File: config.mk
export PLATFORM = asap7
export DESIGN_NAME = led_matrix_scanner
export DESIGN_NICKNAME = d
export VERILOG_FILES = /design/src/rtl/led_matrix_scanner.sv
export SDC_FILE = /design/constraint.sdc
export NUM_CORES = 1
export LEC_CHECK = 0
export ABC_CLOCK_PERIOD_IN_PS = 299
export BUFFER_PORTS_ARGS = -buffer_cell BUFx2_ASAP7_75t_R
export CAP_MARGIN = 20
export CORE_ASPECT_RATIO = 1.75
export CORE_MARGIN = 2
export CORE_UTILIZATION = 25
export CORNER = BC
export CTS_CLUSTER_DIAMETER = 50
export DETAILED_ROUTE_END_ITERATION = 8
export GPL_TIMING_DRIVEN = 0
export HOLD_SLACK_MARGIN = 15.0
export PLACE_DENSITY_LB_ADDON = 0.08
export SLEW_MARGIN = 20
export SYNTH_ARGS = -nofsm -noshare
export SYNTH_HDL_FRONTEND = slang
export SYNTH_SLANG_ARGS = --single-unit
File: constraint.sdc
# times in ps, capacitances in fF
create_clock -name system_clk -period 299 [get_ports system_clk]
set_input_delay 14.95 -clock system_clk [delete_from_list [all_inputs] [get_ports system_clk]]
set_output_delay 14.95 -clock system_clk [all_outputs]
set_load 2 [all_outputs]
File: src/rtl/led_matrix_scanner.sv
// led_matrix_scanner
//   Consumer of the falling-stick map framebuffer. Latches a new 64-bit map
//   into a shadow buffer only at frame boundaries (tear-free), scans the
//   shadow row by row onto an 8x8 LED matrix, overlays the player pixel on
//   the bottom row and pulses a collision flag when a newly latched map
//   covers the player column.
//
// Ports
//   system_clk    clock
//   rst           synchronous reset, active low
//   framebuffer   map, row r = framebuffer[8r+7:8r], row 0 top, row 7 bottom
//   frame_update  generator strobe, rising edge = new map available
//   player_col    player column on the bottom row
//   player_en     enables player overlay and collision check
//   row_sel       active-low one-hot row drive
//   col_data      active-high column data
//   frame_start   one-cycle pulse in the first cycle of each frame
//   hit           one-cycle collision pulse in the first cycle after a copy
module led_matrix_scanner #(
  parameter int ROW_TICKS   = 16,
  parameter int BLANK_TICKS = 2
) (
  input  logic        system_clk,
  input  logic        rst,
  input  logic [63:0] framebuffer,
  input  logic        frame_update,
  input  logic [2:0]  player_col,
  input  logic        player_en,
  output logic [7:0]  row_sel,
  output logic [7:0]  col_data,
  output logic        frame_start,
  output logic        hit
);

  localparam int TICK_W = (ROW_TICKS > 1) ? $clog2(ROW_TICKS) : 1;
  localparam logic [TICK_W-1:0] TICK_LAST  = TICK_W'(ROW_TICKS - 1);
  localparam logic [TICK_W-1:0] TICK_BLANK = TICK_W'(BLANK_TICKS);

  typedef enum logic {ST_BLANK, ST_DRIVE} state_t;

  logic [TICK_W-1:0] tick_cnt, tick_nxt;
  logic [2:0]        row, row_nxt;
  state_t            state, state_nxt;
  logic [7:0][7:0]   shadow, shadow_nxt;
  logic              pending, upd_d;
  logic              rise, tick_wrap, frame_end, copy;
  logic [7:0]        drive_row;

  always_comb begin
    tick_wrap  = (tick_cnt == TICK_LAST);
    tick_nxt   = tick_wrap ? '0 : tick_cnt + TICK_W'(1);
    row_nxt    = tick_wrap ? row + 3'd1 : row;
    frame_end  = tick_wrap && (row == 3'd7);
    rise       = frame_update & ~upd_d;
    // A rise landing on the frame-end edge is taken by this copy directly.
    copy       = frame_end & (pending | rise);
    shadow_nxt = copy ? framebuffer : shadow;

    state_nxt = state;
    case (state)
      ST_BLANK: if (tick_nxt >= TICK_BLANK) state_nxt = ST_DRIVE;
      ST_DRIVE: if (tick_wrap && (BLANK_TICKS > 0)) state_nxt = ST_BLANK;
      default:  state_nxt = ST_BLANK;
    endcase

    // Outputs are built from next-state values so they line up with the
    // row/tick the counters hold during the cycle they are visible.
    drive_row = shadow_nxt[row_nxt];
    if (player_en && (row_nxt == 3'd7))
      drive_row = drive_row | (8'd1 << player_col);
  end

  always_ff @(posedge system_clk) begin
    if (!rst) begin
      tick_cnt    <= '0;
      row         <= 3'd0;
      state       <= ST_BLANK;
      shadow      <= '0;
      pending     <= 1'b0;
      upd_d       <= 1'b0;
      row_sel     <= 8'hFF;
      col_data    <= 8'h00;
      frame_start <= 1'b0;
      hit         <= 1'b0;
    end else begin
      tick_cnt    <= tick_nxt;
      row         <= row_nxt;
      state       <= state_nxt;
      upd_d       <= frame_update;
      shadow      <= shadow_nxt;
      // Rises within one frame collapse into a single pending flag.
      pending     <= copy ? 1'b0 : (pending | rise);
      frame_start <= frame_end;
      // Evaluated only on the copy edge, so it fires once per new map.
      hit         <= copy & player_en & shadow_nxt[7][player_col];
      if (state_nxt == ST_DRIVE) begin
        row_sel  <= ~(8'd1 << row_nxt);
        col_data <= drive_row;
      end else begin
        row_sel  <= 8'hFF;
        col_data <= 8'h00;
      end
    end
  end

endmodule

# Word-level counts from Yosys, hierarchy flattened

Index checks and enable logic that the tools add are counted.

Output and inout bits: 18
Memories kept: 0
Latch bits: 0
Bits of input ports: 71
Bits in registers: 92
Logic and storage cells: 52
Bits in read-only memories: 0
RAM bits: 0

Equality and inequality tests: 3
Divide/modulo/power cells: 0
Reduce and logical (&&, ||, !) cells: 4
Order comparisons: 3
Multipliers: 0
Shifts and indexed selects: 2
Multiplexer cells: 11
Add/subtract/negate cells: 2
Bitwise operators: 10

Operator list:

| operator              | number |
|---|---|
| $mux W64              | 1 |
| $bmux W8 S3           | 1 |
| $mux W8               | 2 |
| $shl A1 B3 Y8 const A | 2 |
| $lt A3 B4 Y1 const B  | 2 |
| $not A8 Y8            | 1 |
| $or A8 B8 Y8          | 1 |
| $eq A3 B3 Y1 const B  | 2 |
| $add A4 B1 Y4 const B | 1 |
| $and A1 B1 Y1         | 4 |
| $eq A4 B4 Y1 const B  | 1 |
| $ge A4 B2 Y1 const B  | 1 |
| $mux W4               | 1 |
| $add A3 B1 Y3 const B | 1 |
| $bmux W1 S3           | 1 |
| $mux W1               | 3 |
| $mux W3               | 1 |
| $not A1 Y1            | 3 |
| $logic_and A1 B1 Y1   | 2 |
| $pmux W1 S2           | 1 |
| $reduce_and A2 Y1     | 1 |
| $reduce_or A2 Y1      | 1 |
| $or A1 B1 Y1          | 1 |

# Logic depth before layout (Yosys ltp)

Gate-level depths: netlist of run 1.

Depth after elaboration: 9
Mapped depth: 9
Mapped depth without buffers: 6

# Least setup slack after synthesis of run 1

Ideal clock, no wire load.

Path type: flip-flop to flip-flop
Start: register tick_cnt[0]
End: register col_data[5]
Buffers on the path: 3
Cell stages (with the launch flop): 10
Required time: 283.9 ps
Clock period less this slack: 244.4 ps
Arrival: 229.2 ps
Library setup time: 15.1 ps
Slack: 54.6 ps
Cell sequence: DFFHQNx1 > OR4x1 > BUFx3 > AO211x2 > BUFx3 > BUFx3 > NAND2x1 > AO33x2 > OA21x2 > AO211x2

Word-level cells in the longest chain between the ends: 8
Elaborated cells between the ends (all ways): 18
Classes of those cells: add/sub: 1; order compare: 1; eq/ne: 2; mux: 9; bitwise: 2; reduce/logical: 3

Ends and longest elaborated chain:

| what                                                                  | line | text |
|---|---|---|
| from (decl)                                                           | 41   | `logic [TICK_W-1:0] tick_cnt, tick_nxt;` |
| from (signal assigned)                                                | 86   | `tick_cnt <= tick_nxt;` |
| parallel branches: the longest is 8 deep, another holds $add A4 B1 Y4 | n/a  |  |
| to (signal assigned)                                                  | 98   | `col_data <= drive_row;` |
| to (decl)                                                             | 30   | `output logic [7:0] col_data,` |

Several ways; the timed one is not identified. The select of a mux whose other input is x is not followed.
A chain may end at the register's enable or synchronous reset.

# Final worst setup path of run 1

Start: register tick_cnt[0]
End: register col_data[6]

The elaborated chain is that of the path after synthesis.

==> results of run 1 <==
==> report_power, final <==
part	leakage, nW	internal [mW]	switching, mW
clock	1.50	0.145	0.164
combinational	44.0	0.0559	0.0347
sequential	14.8	0.464	0.00291
total	60.3	0.664	0.202
==> critical path: cells and delay by family, from the launching register on <==
kind | cells | cell delay [ps]
AND/OR/NAND/NOR | 2 | 46
AO/OA/AOI/OAI | 4 | 83
buffers and inverters | 4 | 84
flip-flops | 1 | 53
==> cells in the mapped netlist <==
library cell and count:
OR3x1 8, NAND3x1 1, AND4x1 6, AO211x2 4, BUFx3 7, DFFHQNx1 92, OR2x2 44, BUFx2 26
NOR2x1 5, INVx1 25, AO21x1 2, AO221x1 4, AND5x1 2, OR4x1 4, OA21x2 12, AOI21x1 1
AO32x1 7, NAND2x1 84, AO33x2 20, XOR2x2 2, OA211x2 35, OAI21x1 1, AND2x2 14, AND3x1 51
==> final cells by class <==
type,count,area (um2)
clock buffer,14,1.74
inverter,25,1.09
clock inverter,2,0.146
multi-input combinational,307,30.7
timing repair buffer,292,21.3
fill,1286,152
buffer,33,2.51
tap,152,4.43
sequential,92,26.8
==> cells in the final DEF, fill, tap and decap left out, drive strengths merged, types with 4 or more instances in the layout <==
master / count
AND2: 14
AND3: 51
AND4: 6
AO211: 4
AO221: 4
AO32: 7
AO33: 20
BUF: 339
DFFHQN: 92
INV: 27
NAND2: 84
NOR2: 5
OA21: 12
OA211: 35
OR2: 44
OR3: 8
OR4: 4
==> cells by family (layout without fill, tap and decap cells) <==
group                     Yosys count  after routing
and+or+nand+nor                   219            219
buffers and inverters              58            366
xor gates and xnor gates            2              2
DFF                                92             92
AOI/OAI and AO/OA                  86             86
==> path summary, 6_finish.rpt <==
kind                                        startpoint                endpoint  slack (ps)  cells past startpoint
worst max-delay path            tick_cnt[0]$_SDFF_PN0_  col_data[6]$_SDFF_PN0_          19                     10
worst min-delay path                   framebuffer[58]   shadow[58]$_SDFF_PN0_          16                      5
worst max register to register  tick_cnt[0]$_SDFF_PN0_  col_data[6]$_SDFF_PN0_          19                     10
worst min register to register   shadow[23]$_SDFF_PN0_   shadow[23]$_SDFF_PN0_          44                      2
==> timing repair <==
item | 4_1_cts | 5_1_grt
endpoints found under the hold margin | 77 | 29
setup buffers | 0 | 0
hold buffers | 145 | 59
==> metal layers <==
layer	wire length [um]	GRT usage
M5	60	0.0186
M6	0	0
M7	0	0
M4	121	0.0180
M3	1060	0.135
M2	794	0.125
==> metrics by stage <==
step	hold WS, ps	cell area (um2)
floorplan	17.9	61.1
global placement	31.7	72.0
detailed placement	31.5	72.0
CTS	-10.9	84.4
global route	15.4	88.7
finish	16.5	88.7
==> sequential cells by signal (all words and copies together) (netlist names) <==
register	cells
frame_start	1
state	1
col_data	8
shadow	64
row	3
hit	1
pending	1
row_sel	8
upd_d	1
tick_cnt	4
==> results by group, run 1 <==
Outcome
  • Run status: completed

Clocking
  • Buffer cell driving the clock tree root: BUFx4
  • Clock-pin slew on the worst setup and hold paths: 22 ps
  • CTS buffer count: 9
  • Number of gates resized after cts: 0
  • Clock Path Buffers: 2
  • Clock Sinks: 92
  • CTS tree: built
  • Maximum level of the CTS H-tree: 3
  • Skew-Pair Late Insertion Delay: approximately 50 ps

STA
  • Fmax: 3.57 GHz
  • Slew at the pin closest to its max-slew limit: 56.6 ps
  • Total negative setup slack: 0 ps
  • Portion of the clock cycle consumed by the worst path in the final layout: 0.937
  • Final slew viol count: 0
  • Worst clock skew: 3.63 ps
  • Count of final setup violators: 0
  • Setup slack of the critical path after layout: roughly 19 ps
  • Hold violation count in the final report: 0
  • Slew HR: 0.823
  • Unrepaired setup endpoints after global routing: no
  • Final critical delay including setup and external delays: between 200 and 300 ps

Synthesis
  • Share of the yosys chip area belonging to registers: 0.439
  • Mean instance size in the synthesized netlist: between 0.1 and 0.15 um2
  • Top-area cell type share of the netlist area: 0.439
  • Post-synthesis share of cell area spent on full adders, half adders and majority gates: 0
  • Cell count after synthesis: 457
  • Simple-gate share of the synthesized area: 0.318
  • Compound-gate portion of the synthesized area: 0.179
  • Yosys cell types: 24
  • XOR/XNOR share of the synthesized area: 0.00525
  • Synthesis warning total: 1
  • Top post-synthesis cells by area: DFFHQNx1 44%, NAND2x1 12%, AND3x1 7.3%
  • Dominant combinational cell family by area after synthesis: simple AND/OR/NAND/NOR gates
  • Synthesis-stage register bit count: about 90
  • Total standard cell area after synthesis: 61.1 um2
  • Net count after synthesis: 528
  • Synth area leader: DFFHQNx1

Floorplan
  • Die X-Extent: 15.8 um
  • Die area: 391 um2
  • Core area: 240 um2
  • Cell Rows: 76
  • Floorplan die height: between 20 and 25 um
  • Initial Util: 0.254
  • Number of ports placed on the die boundary: 89

Routing
  • Via/cell ratio: 6.01
  • Residual DRC: 0
  • Sum of routed wire length over all layers: 2040 um
  • Number of vias in the routed layout: 5513
  • Count of nets left with antenna violations after detail routing: 0
  • Routed length per placed instance: 2.22 um
  • Iteration-0 DRC Markers: just over 100
  • TritonRoute pass-1 iters: 4

Final layout
  • Final #Nets: just over 800
  • Non-filler cells in the finished layout: 917
  • P&R area growth vs syn: 45.1%
  • Final core utilization: 0.369
  • Share of layout cells above drive strength 1: 0.617
  • Antenna diode count: 0

Placed design
  • GP Congestion: 0.591
  • Placed instance count: between 600 and 700
  • Half-perimeter wire length of the detailed placement result: 1470 um
  • Pre-CTS setup slack: 22.9 ps
  • Number of I/O port buffers: 88

GRT
  • Total grt overflow: 0
  • Total GRT Usage: 0.0616
  • First-pass GRT wire length: a little under 3000 um
  • Via count of the first global-routing pass: 5081
  • Maximum number of pins on one net before global-route repair: 15

Worst setup path
  • Required time worst endpoint: 343 ps
  • CP cell instances: OR4x1 -> BUFx3 -> AO211x2 -> BUFx3 -> BUFx3 -> NAND2x1 -> AO33x2 -> OA21x2 -> AO221x1 -> BUFx2
  • Sort of element at the end of the critical path: flop
  • Worst Path Max Fanout: 10
  • Largest stage delay on the critical path: 53 ps
  • Type of the setup path with the least slack: flop to flop
  • Cell with the largest stage delay on the worst path: DFFHQNx1
  • Most frequent cell on the critical path: BUFx3
  • Startpoint class of the critical path: flop
  • Data arrival time of the critical path: 324 ps

Pwr
  • Worst IR Drop VDD: about 2700 uV
  • Post-route total power: 0.866 mW
  • Power density relative to cell area: just under 10000 nW/um2
  • Leakage power figure: 60.3 nW

Job
  • Max-Cap Viols: 0

Min path
  • Worst min-delay path category: primary input to flop
Power figures use the tool's default switching activity.
==> run 2, diff against run 1 <==
--- a/config.mk
+++ b/config.mk
@@ -17,6 +17,7 @@
 export GPL_TIMING_DRIVEN = 0
 export HOLD_SLACK_MARGIN = 15.0
 export PLACE_DENSITY_LB_ADDON = 0.08
+export RECOVER_POWER = 25
 export SLEW_MARGIN = 20
 export SYNTH_ARGS = -nofsm -noshare
 export SYNTH_HDL_FRONTEND = slang
==> results by group, run 2 (same netlist as run 1, synthesis figures left out) <==
STA
  • Worst clock skew: 3.61 ps (-0.0255 ps)
  • Portion of the clock cycle consumed by the worst path in the final layout: 0.952 (+0.0157)
  • Worst hold slack after final layout: 16.5 ps (+0.0479 ps)
  • Slew HR: 0.823 (about the same)
  • Total negative setup slack: 0 ps (unchanged)
  • Final slew viol count: 0 (unchanged)
  • Setup slack of the critical path after layout: 14.3 ps (-4.70 ps)
  • Slew at the pin closest to its max-slew limit: 56.6 ps (-0.00894 ps)
  • Final critical delay including setup and external delays: 285 ps (+4.70 ps)
  • Count of final setup violators: 0 (unchanged)
  • Hold violation count in the final report: 0 (unchanged)
  • Unrepaired setup endpoints after global routing: no
  • Fmax: 3.51 GHz (-1.7%)

Placed design
  • GP Congestion: 0.591 (unchanged)
  • Number of I/O port buffers: 88 (unchanged)
  • Area after DPL: 72.0 um2 (unchanged)
  • Half-perimeter wire length of the detailed placement result: 1470 um (unchanged)
  • Placed instance count: 697 (unchanged)
  • Pre-CTS setup slack: 22.9 ps (unchanged)

Pwr
  • Worst IR Drop VDD: 2740 uV (about the same)
  • Leakage power figure: 60.2 nW (about the same)
  • Sw frac: 0.233 (about the same)
  • Clock share of power: 0.357 (about the same)
  • Combinational share of power: 0.105 (about the same)
  • Internal power contribution: 0.664 mW (about the same)
  • Post-route total power: 0.866 mW (about the same)
  • Net switching power: 0.202 mW (about the same)
  • Power density relative to cell area: 9760 nW/um2 (about the same)
  • Part of the total power dissipated in sequential elements: 0.539 (about the same)

Routing
  • Count of nets left with antenna violations after detail routing: 0 (unchanged)
  • Via/cell ratio: 6.01 (about the same)
  • Residual DRC: 0 (unchanged)
  • TritonRoute pass-1 iters: 4 (unchanged)
  • Routed length per placed instance: 2.22 um (unchanged)
  • Number of vias in the routed layout: 5515 (+0.036%)
  • Sum of routed wire length over all layers: 2040 um (unchanged)
  • Iteration-0 DRC Markers: 101 (unchanged)

Final layout
  • P&R area growth vs syn: 45.1% (about the same)
  • Most flops, register: shadow
  • Non-filler cells in the finished layout: 917 (unchanged)
  • Finished layout cell area: 88.7 um2 (about the same)
  • Share of layout cells above drive strength 1: 0.617 (unchanged)
  • Antenna diode count: 0 (unchanged)
  • Final #Nets: 831 (unchanged)
  • Final core utilization: 0.369 (about the same)
  • Sequential standard cell area: 26.8 um2 (unchanged)
  • Layout filler cell count: 1285 (-0.078%)
  • Commonest non-fill, non-tap cell in the layout: BUFx2
  • Top library cells by usage in the layout, fill and taps aside: 319 x BUFx2, 92 x DFFHQNx1, 84 x NAND2x1
  • Largest registers: shadow (64), col_data (8), row_sel (8)
  • Multi-input combinational cell area: 30.7 um2 (unchanged)
  • Flip-flop count of the largest register after layout: 64 (unchanged)

GRT
  • Via count of the first global-routing pass: 5081 (unchanged)
  • Total GRT Usage: 0.0616 (unchanged)
  • Total grt overflow: 0 (unchanged)
  • First-pass GRT wire length: 2940 um (unchanged)
  • Maximum number of pins on one net before global-route repair: 15 (unchanged)

Clocking
  • Buffer cell driving the clock tree root: BUFx4
  • CTS buffer count: 9 (unchanged)
  • Clock Path Buffers: 2 (unchanged)
  • Maximum level of the CTS H-tree: 3 (unchanged)
  • Skew-Pair Late Insertion Delay: 51 ps (about the same)
  • Post-CTS setup buffer count: 0 (unchanged)
  • CTS tree: built
  • Clock-pin slew on the worst setup and hold paths: 22 ps (about the same)
  • Clock Sinks: 92 (unchanged)

Worst setup path
  • Startpoint class of the critical path: flop
  • Dominant delay contributor by cell family on the critical path: buffers and inverters
  • Sort of element at the end of the critical path: flop
  • Type of the setup path with the least slack: flop to flop
  • Largest stage delay on the critical path: 53 ps (about the same)
  • Cell with the largest stage delay on the worst path: DFFHQNx1
  • Worst Path Max Fanout: 10 (unchanged)
  • Required time worst endpoint: 343 ps (about the same)
  • Data arrival time of the critical path: 329 ps (+5 ps)
  • Buffers and inverters on the worst path: 4 (unchanged)
  • CP cell instances: OR4x1 -> BUFx2 -> AO211x2 -> BUFx3 -> BUFx3 -> NAND2x1 -> AO33x2 -> OA21x2 -> AO221x1 -> BUFx2

Floorplan
  • Cell Rows: 76 (unchanged)
  • Number of ports placed on the die boundary: 89 (unchanged)
  • Die X-Extent: 15.8 um (unchanged)
  • Core area: 240 um2 (unchanged)
  • Die area: 391 um2 (unchanged)
  • Floorplan die height: 24.7 um (unchanged)
  • Initial Util: 0.254 (unchanged)

Job
  • Max-Cap Viols: 0 (unchanged)

Outcome
  • Run status: completed

Min path
  • Worst min-delay path category: primary input to flop
-- run 2: cell count changes in the layout (fill, tap and decap cells not counted) --
cell   previous run  this run
BUFx3             7         6
BUFx2           318       319
-- run 2: tightest hold or removal path, cell delays in order --
cell and delay, ps:
BUFx2 10, BUFx2 12, BUFx2 12, OR2x2 18, AND3x1 13
-- run 2: what timing repair did --
| action | CTS | global route |
|---|---|---|
| setup endpoints to repair | 0 | 0 |
| resized for setup | 0 | 0 |
| hold buffers | 145 | 59 |
| hold endpoints to repair | 77 | 29 |
-- run 2: final timing paths --
check	start	endpoint	slack, ps	cells past startpoint
min reg2reg	shadow[23]$_SDFF_PN0_	shadow[23]$_SDFF_PN0_	44	2
max reg2reg	tick_cnt[0]$_SDFF_PN0_	col_data[6]$_SDFF_PN0_	14	10
min	framebuffer[58]	shadow[58]$_SDFF_PN0_	17	5
max	tick_cnt[0]$_SDFF_PN0_	col_data[6]$_SDFF_PN0_	14	10
-- run 2: per-layer routing --
layer / global-route usage / up-vias / wire length (um)
M5: 0.0186 / 0 / 60
M6: 0 / 0 / 0
M7: 0 / - / 0
M2: 0.125 / 3044 / 795
M4: 0.0180 / 46 / 120
M3: 0.135 / 210 / 1060
M1: - / 2215 / -
-- run 2: area by class of cell --
cell class                 instances  area share
multi-input combinational        307       0.346
buffer                            33      0.0281
tap                              152      0.0500
clock buffer                      14      0.0196
clock inverter                     2     0.00164
inverter                          25      0.0123
sequential                        92       0.302
timing repair buffer             292       0.240
-- run 2: power groups by stage --
| stage | clock (mW) | sequential (mW) | combinational [mW] |
|---|---|---|---|
| 2_1_floorplan | 0 | 0.485 | 0.0217 |
| 3_3_place_gp | 0 | 0.486 | 0.0507 |
| 3_5_place_dp | 0 | 0.486 | 0.0506 |
| 4_1_cts | 0.313 | 0.467 | 0.0786 |
| 5_1_grt | 0.324 | 0.467 | 0.0951 |
| 6_report | 0.309 | 0.467 | 0.0907 |
==> run 3, diff against run 2 <==
--- a/config.mk
+++ b/config.mk
@@ -5,10 +5,10 @@
 export SDC_FILE = /design/constraint.sdc
 export NUM_CORES = 1
 export LEC_CHECK = 0
-export ABC_CLOCK_PERIOD_IN_PS = 299
+export ABC_CLOCK_PERIOD_IN_PS = 340
 export BUFFER_PORTS_ARGS = -buffer_cell BUFx2_ASAP7_75t_R
 export CAP_MARGIN = 20
-export CORE_ASPECT_RATIO = 1.75
+export CORE_ASPECT_RATIO = 2
 export CORE_MARGIN = 2
 export CORE_UTILIZATION = 25
 export CORNER = BC
@@ -18,7 +18,6 @@
 export HOLD_SLACK_MARGIN = 15.0
 export PLACE_DENSITY_LB_ADDON = 0.08
 export RECOVER_POWER = 25
-export SLEW_MARGIN = 20
 export SYNTH_ARGS = -nofsm -noshare
 export SYNTH_HDL_FRONTEND = slang
 export SYNTH_SLANG_ARGS = --single-unit
==> constraint.sdc (replaced) <==
# times in ps, capacitances in fF
create_clock -name system_clk -period 340 [get_ports system_clk]
set_input_delay 17 -clock system_clk [delete_from_list [all_inputs] [get_ports system_clk]]
set_output_delay 17 -clock system_clk [all_outputs]
set_load 2 [all_outputs]
==> results by group, run 3 (same netlist as run 1, synthesis figures left out) <==
STA
  • Final critical delay including setup and external delays: 288 ps (+3.64 ps)
  • Slew HR: 0.816 (-0.00695)
  • Worst hold slack after final layout: 16.7 ps (+0.134 ps)
  • Fmax: 3.47 GHz (-1.3%)
  • Portion of the clock cycle consumed by the worst path in the final layout: 0.848 (-0.104)
  • Hold violation count in the final report: 0 (unchanged)
  • Worst clock skew: 2.72 ps (-0.886 ps)
  • Unrepaired setup endpoints after global routing: no
  • Slew at the pin closest to its max-slew limit: 58.8 ps (+2.22 ps)
  • Total negative setup slack: 0 ps (unchanged)
  • Count of final setup violators: 0 (unchanged)
  • Final slew viol count: 0 (unchanged)

Worst setup path
  • Start of the worst register-to-register path: tick_cnt[0]$_SDFF_PN0_
  • Required time worst endpoint: 379 ps (+36 ps)
  • Startpoint class of the critical path: flop
  • Minimum setup slack among reg-to-reg paths: 52 ps (+37 ps)
  • Worst flop-to-flop path endpoint: col_data[6]$_SDFF_PN0_
  • Type of the setup path with the least slack: flop to flop
  • Data arrival time of the critical path: 327 ps (-2 ps)
  • Most frequent cell on the critical path: BUFx2
  • Sort of element at the end of the critical path: flop
  • Cells on worst reg2reg path: 9 (-1)
  • Worst Path Max Fanout: 10 (unchanged)
  • Cell with the largest stage delay on the worst path: DFFHQNx1
  • CP cell instances: OR4x1 -> BUFx2 -> AND3x1 -> AO21x1 -> BUFx2 -> AO33x2 -> OA21x2 -> AO221x1 -> BUFx2
  • Largest stage delay on the critical path: 50 ps (-3 ps)

Routing
  • Via/cell ratio: 5.94 (-1.2%)
  • M4 routed WL: 139 um (+16%)
  • Routed length per placed instance: 2.28 um (+2.6%)
  • Iteration-0 DRC Markers: 77 (-24%)
  • Residual DRC: 0 (unchanged)
  • Detailed-routing wirelength on M2: 746 um (-6.2%)
  • Sum of routed wire length over all layers: 1970 um (-3.1%)
  • Count of nets left with antenna violations after detail routing: 0 (unchanged)
  • Number of vias in the routed layout: 5148 (-6.7%)
  • M3 wire length: 1030 um (-3.2%)
  • TritonRoute pass-1 iters: 4 (unchanged)

Final layout
  • Final #Nets: 771 (-7.2%)
  • Finished layout cell area: 85.2 um2 (-3.9%)
  • Most flops, register: shadow
  • Commonest non-fill, non-tap cell in the layout: BUFx2
  • Sequential standard cell area: 26.8 um2 (unchanged)
  • Largest registers: shadow (64), col_data (8), row_sel (8)
  • Layout filler cell count: 1211 (-5.8%)
  • Share of layout cells above drive strength 1: 0.584 (-0.0332)
  • Antenna diode count: 0 (unchanged)
  • Flip-flop count of the largest register after layout: 64 (unchanged)
  • P&R area growth vs syn: 39.4%
  • Multi-input combinational cell area: 30.7 um2 (unchanged)
  • Top library cells by usage in the layout, fill and taps aside: 262 x BUFx2, 92 x DFFHQNx1, 84 x NAND2x1
  • Final core utilization: 0.356 (-0.0135)

Outcome
  • Run status: completed

Floorplan
  • Cell Rows: 81 (+6.6%)
  • Die area: 393 um2 (+0.67%)
  • Floorplan die height: 26.1 um (+5.8%)
  • Die X-Extent: 15.1 um (-4.8%)
  • Number of ports placed on the die boundary: 89 (unchanged)
  • Core area: 240 um2 (-0.30%)
  • Initial Util: 0.255 (+0.000757)

GRT
  • First-pass GRT wire length: 2890 um (-1.8%)
  • Via count of the first global-routing pass: 4888 (-3.8%)
  • Total grt overflow: 0 (unchanged)
  • Total GRT Usage: 0.0606 (-0.000988)
  • Maximum number of pins on one net before global-route repair: 14 (-1)

Clocking
  • Skew-Pair Late Insertion Delay: 43 ps (-8 ps)
  • Post-CTS setup buffer count: 0 (unchanged)
  • CTS tree: built
  • Clock Path Buffers: 2 (unchanged)
  • Clock Sinks: 92 (unchanged)
  • Clock-pin slew on the worst setup and hold paths: 13 ps (-10 ps)
  • Buffer cell driving the clock tree root: BUFx8
  • Maximum level of the CTS H-tree: 3 (unchanged)
  • CTS buffer count: 9 (unchanged)

Job
  • Max-Cap Viols: 0 (unchanged)

Min path
  • Cell depth of the worst hold path: 5 (unchanged)
  • Worst min-delay path category: primary input to flop
  • Min-Delay Endpoint: pending$_SDFF_PP0_
  • Startpoint of the lowest-slack hold path: frame_update

Pwr
  • Leakage power figure: 55.3 nW (-8.2%)
  • Power density relative to cell area: 9620 nW/um2 (-1.4%)
  • Worst IR Drop VDD: 4290 uV (+56%)
  • Post-route total power: 0.820 mW (-5.3%)

Placed design
  • Half-perimeter wire length of the detailed placement result: 1500 um (+1.6%)
  • GP Congestion: 0.580 (-1.7%)
  • Number of I/O port buffers: 88 (unchanged)
  • Area after DPL: 72.3 um2 (+0.41%)
==> run 3: cell count changes in the layout (fill, tap and decap cells not counted) <==
cell    delta
BUFx2     -57
BUFx4      -9
BUFx4f     -1
BUFx12     -2
INVx3      -2
BUFx24     +1
BUFx8      +9
==> run 3: worst max-delay path by stage <==
stage               depth (start not counted)                     end                    from
finish                                      9  col_data[6]$_SDFF_PN0_  tick_cnt[0]$_SDFF_PN0_
global route                                9  col_data[6]$_SDFF_PN0_  tick_cnt[0]$_SDFF_PN0_
CTS                                         9  col_data[6]$_SDFF_PN0_  tick_cnt[0]$_SDFF_PN0_
detailed placement                          8  col_data[1]$_SDFF_PN0_  tick_cnt[0]$_SDFF_PN0_
global placement                            8  col_data[1]$_SDFF_PN0_  tick_cnt[0]$_SDFF_PN0_
floorplan                                   9  col_data[5]$_SDFF_PN0_  tick_cnt[0]$_SDFF_PN0_
==> run 3: repair_timing <==
action / in CTS / in global routing
hold buffers: 137 / 7
endpoints found under the setup margin: 0 / 0
endpoints found under the hold margin: 72 / 7
resized for setup: 0 / 0
==> run 3: where the power goes <==
part           switching (mW)  internal [mW]  total (mW)
Clock                   0.142          0.184       0.326
Combinational          0.0306         0.0494      0.0800
Sequential            0.00246          0.411       0.414
==> run 3: through the flow <==
step | instances | setup WS, ps
CTS | 859 | 55.2
detailed placement | 707 | 64.1
floorplan | 457 | 95.6
global route | 866 | 43.9
global placement | 707 | 65.3
finish | 866 | 51.6
==> run 3: layer usage <==
layer  up-vias  share of wire  GRT usage
M3         243           0.52      0.133
M7           -              0          0
M1        2094              -          -
M6           0              0          0
M4          42          0.070     0.0205
M5           0          0.030     0.0188
M2        2769           0.38      0.120
==> run 3: layout make-up <==
type | count | share of cell area
multi-input combinational | 307 | 0.360
sequential | 92 | 0.315
timing repair buffer | 232 | 0.198
tap | 162 | 0.0554
buffer | 33 | 0.0293
clock buffer | 15 | 0.0289
inverter | 25 | 0.0128
==> run 3: critical path, delay by kind of cell, from the launching register on <==
| kind | cells | cell delay (ps) |
|---|---|---|
| compound gates | 4 | 109 |
| buf+inv | 3 | 70 |
| flops | 1 | 50 |
| simple gates | 2 | 46 |
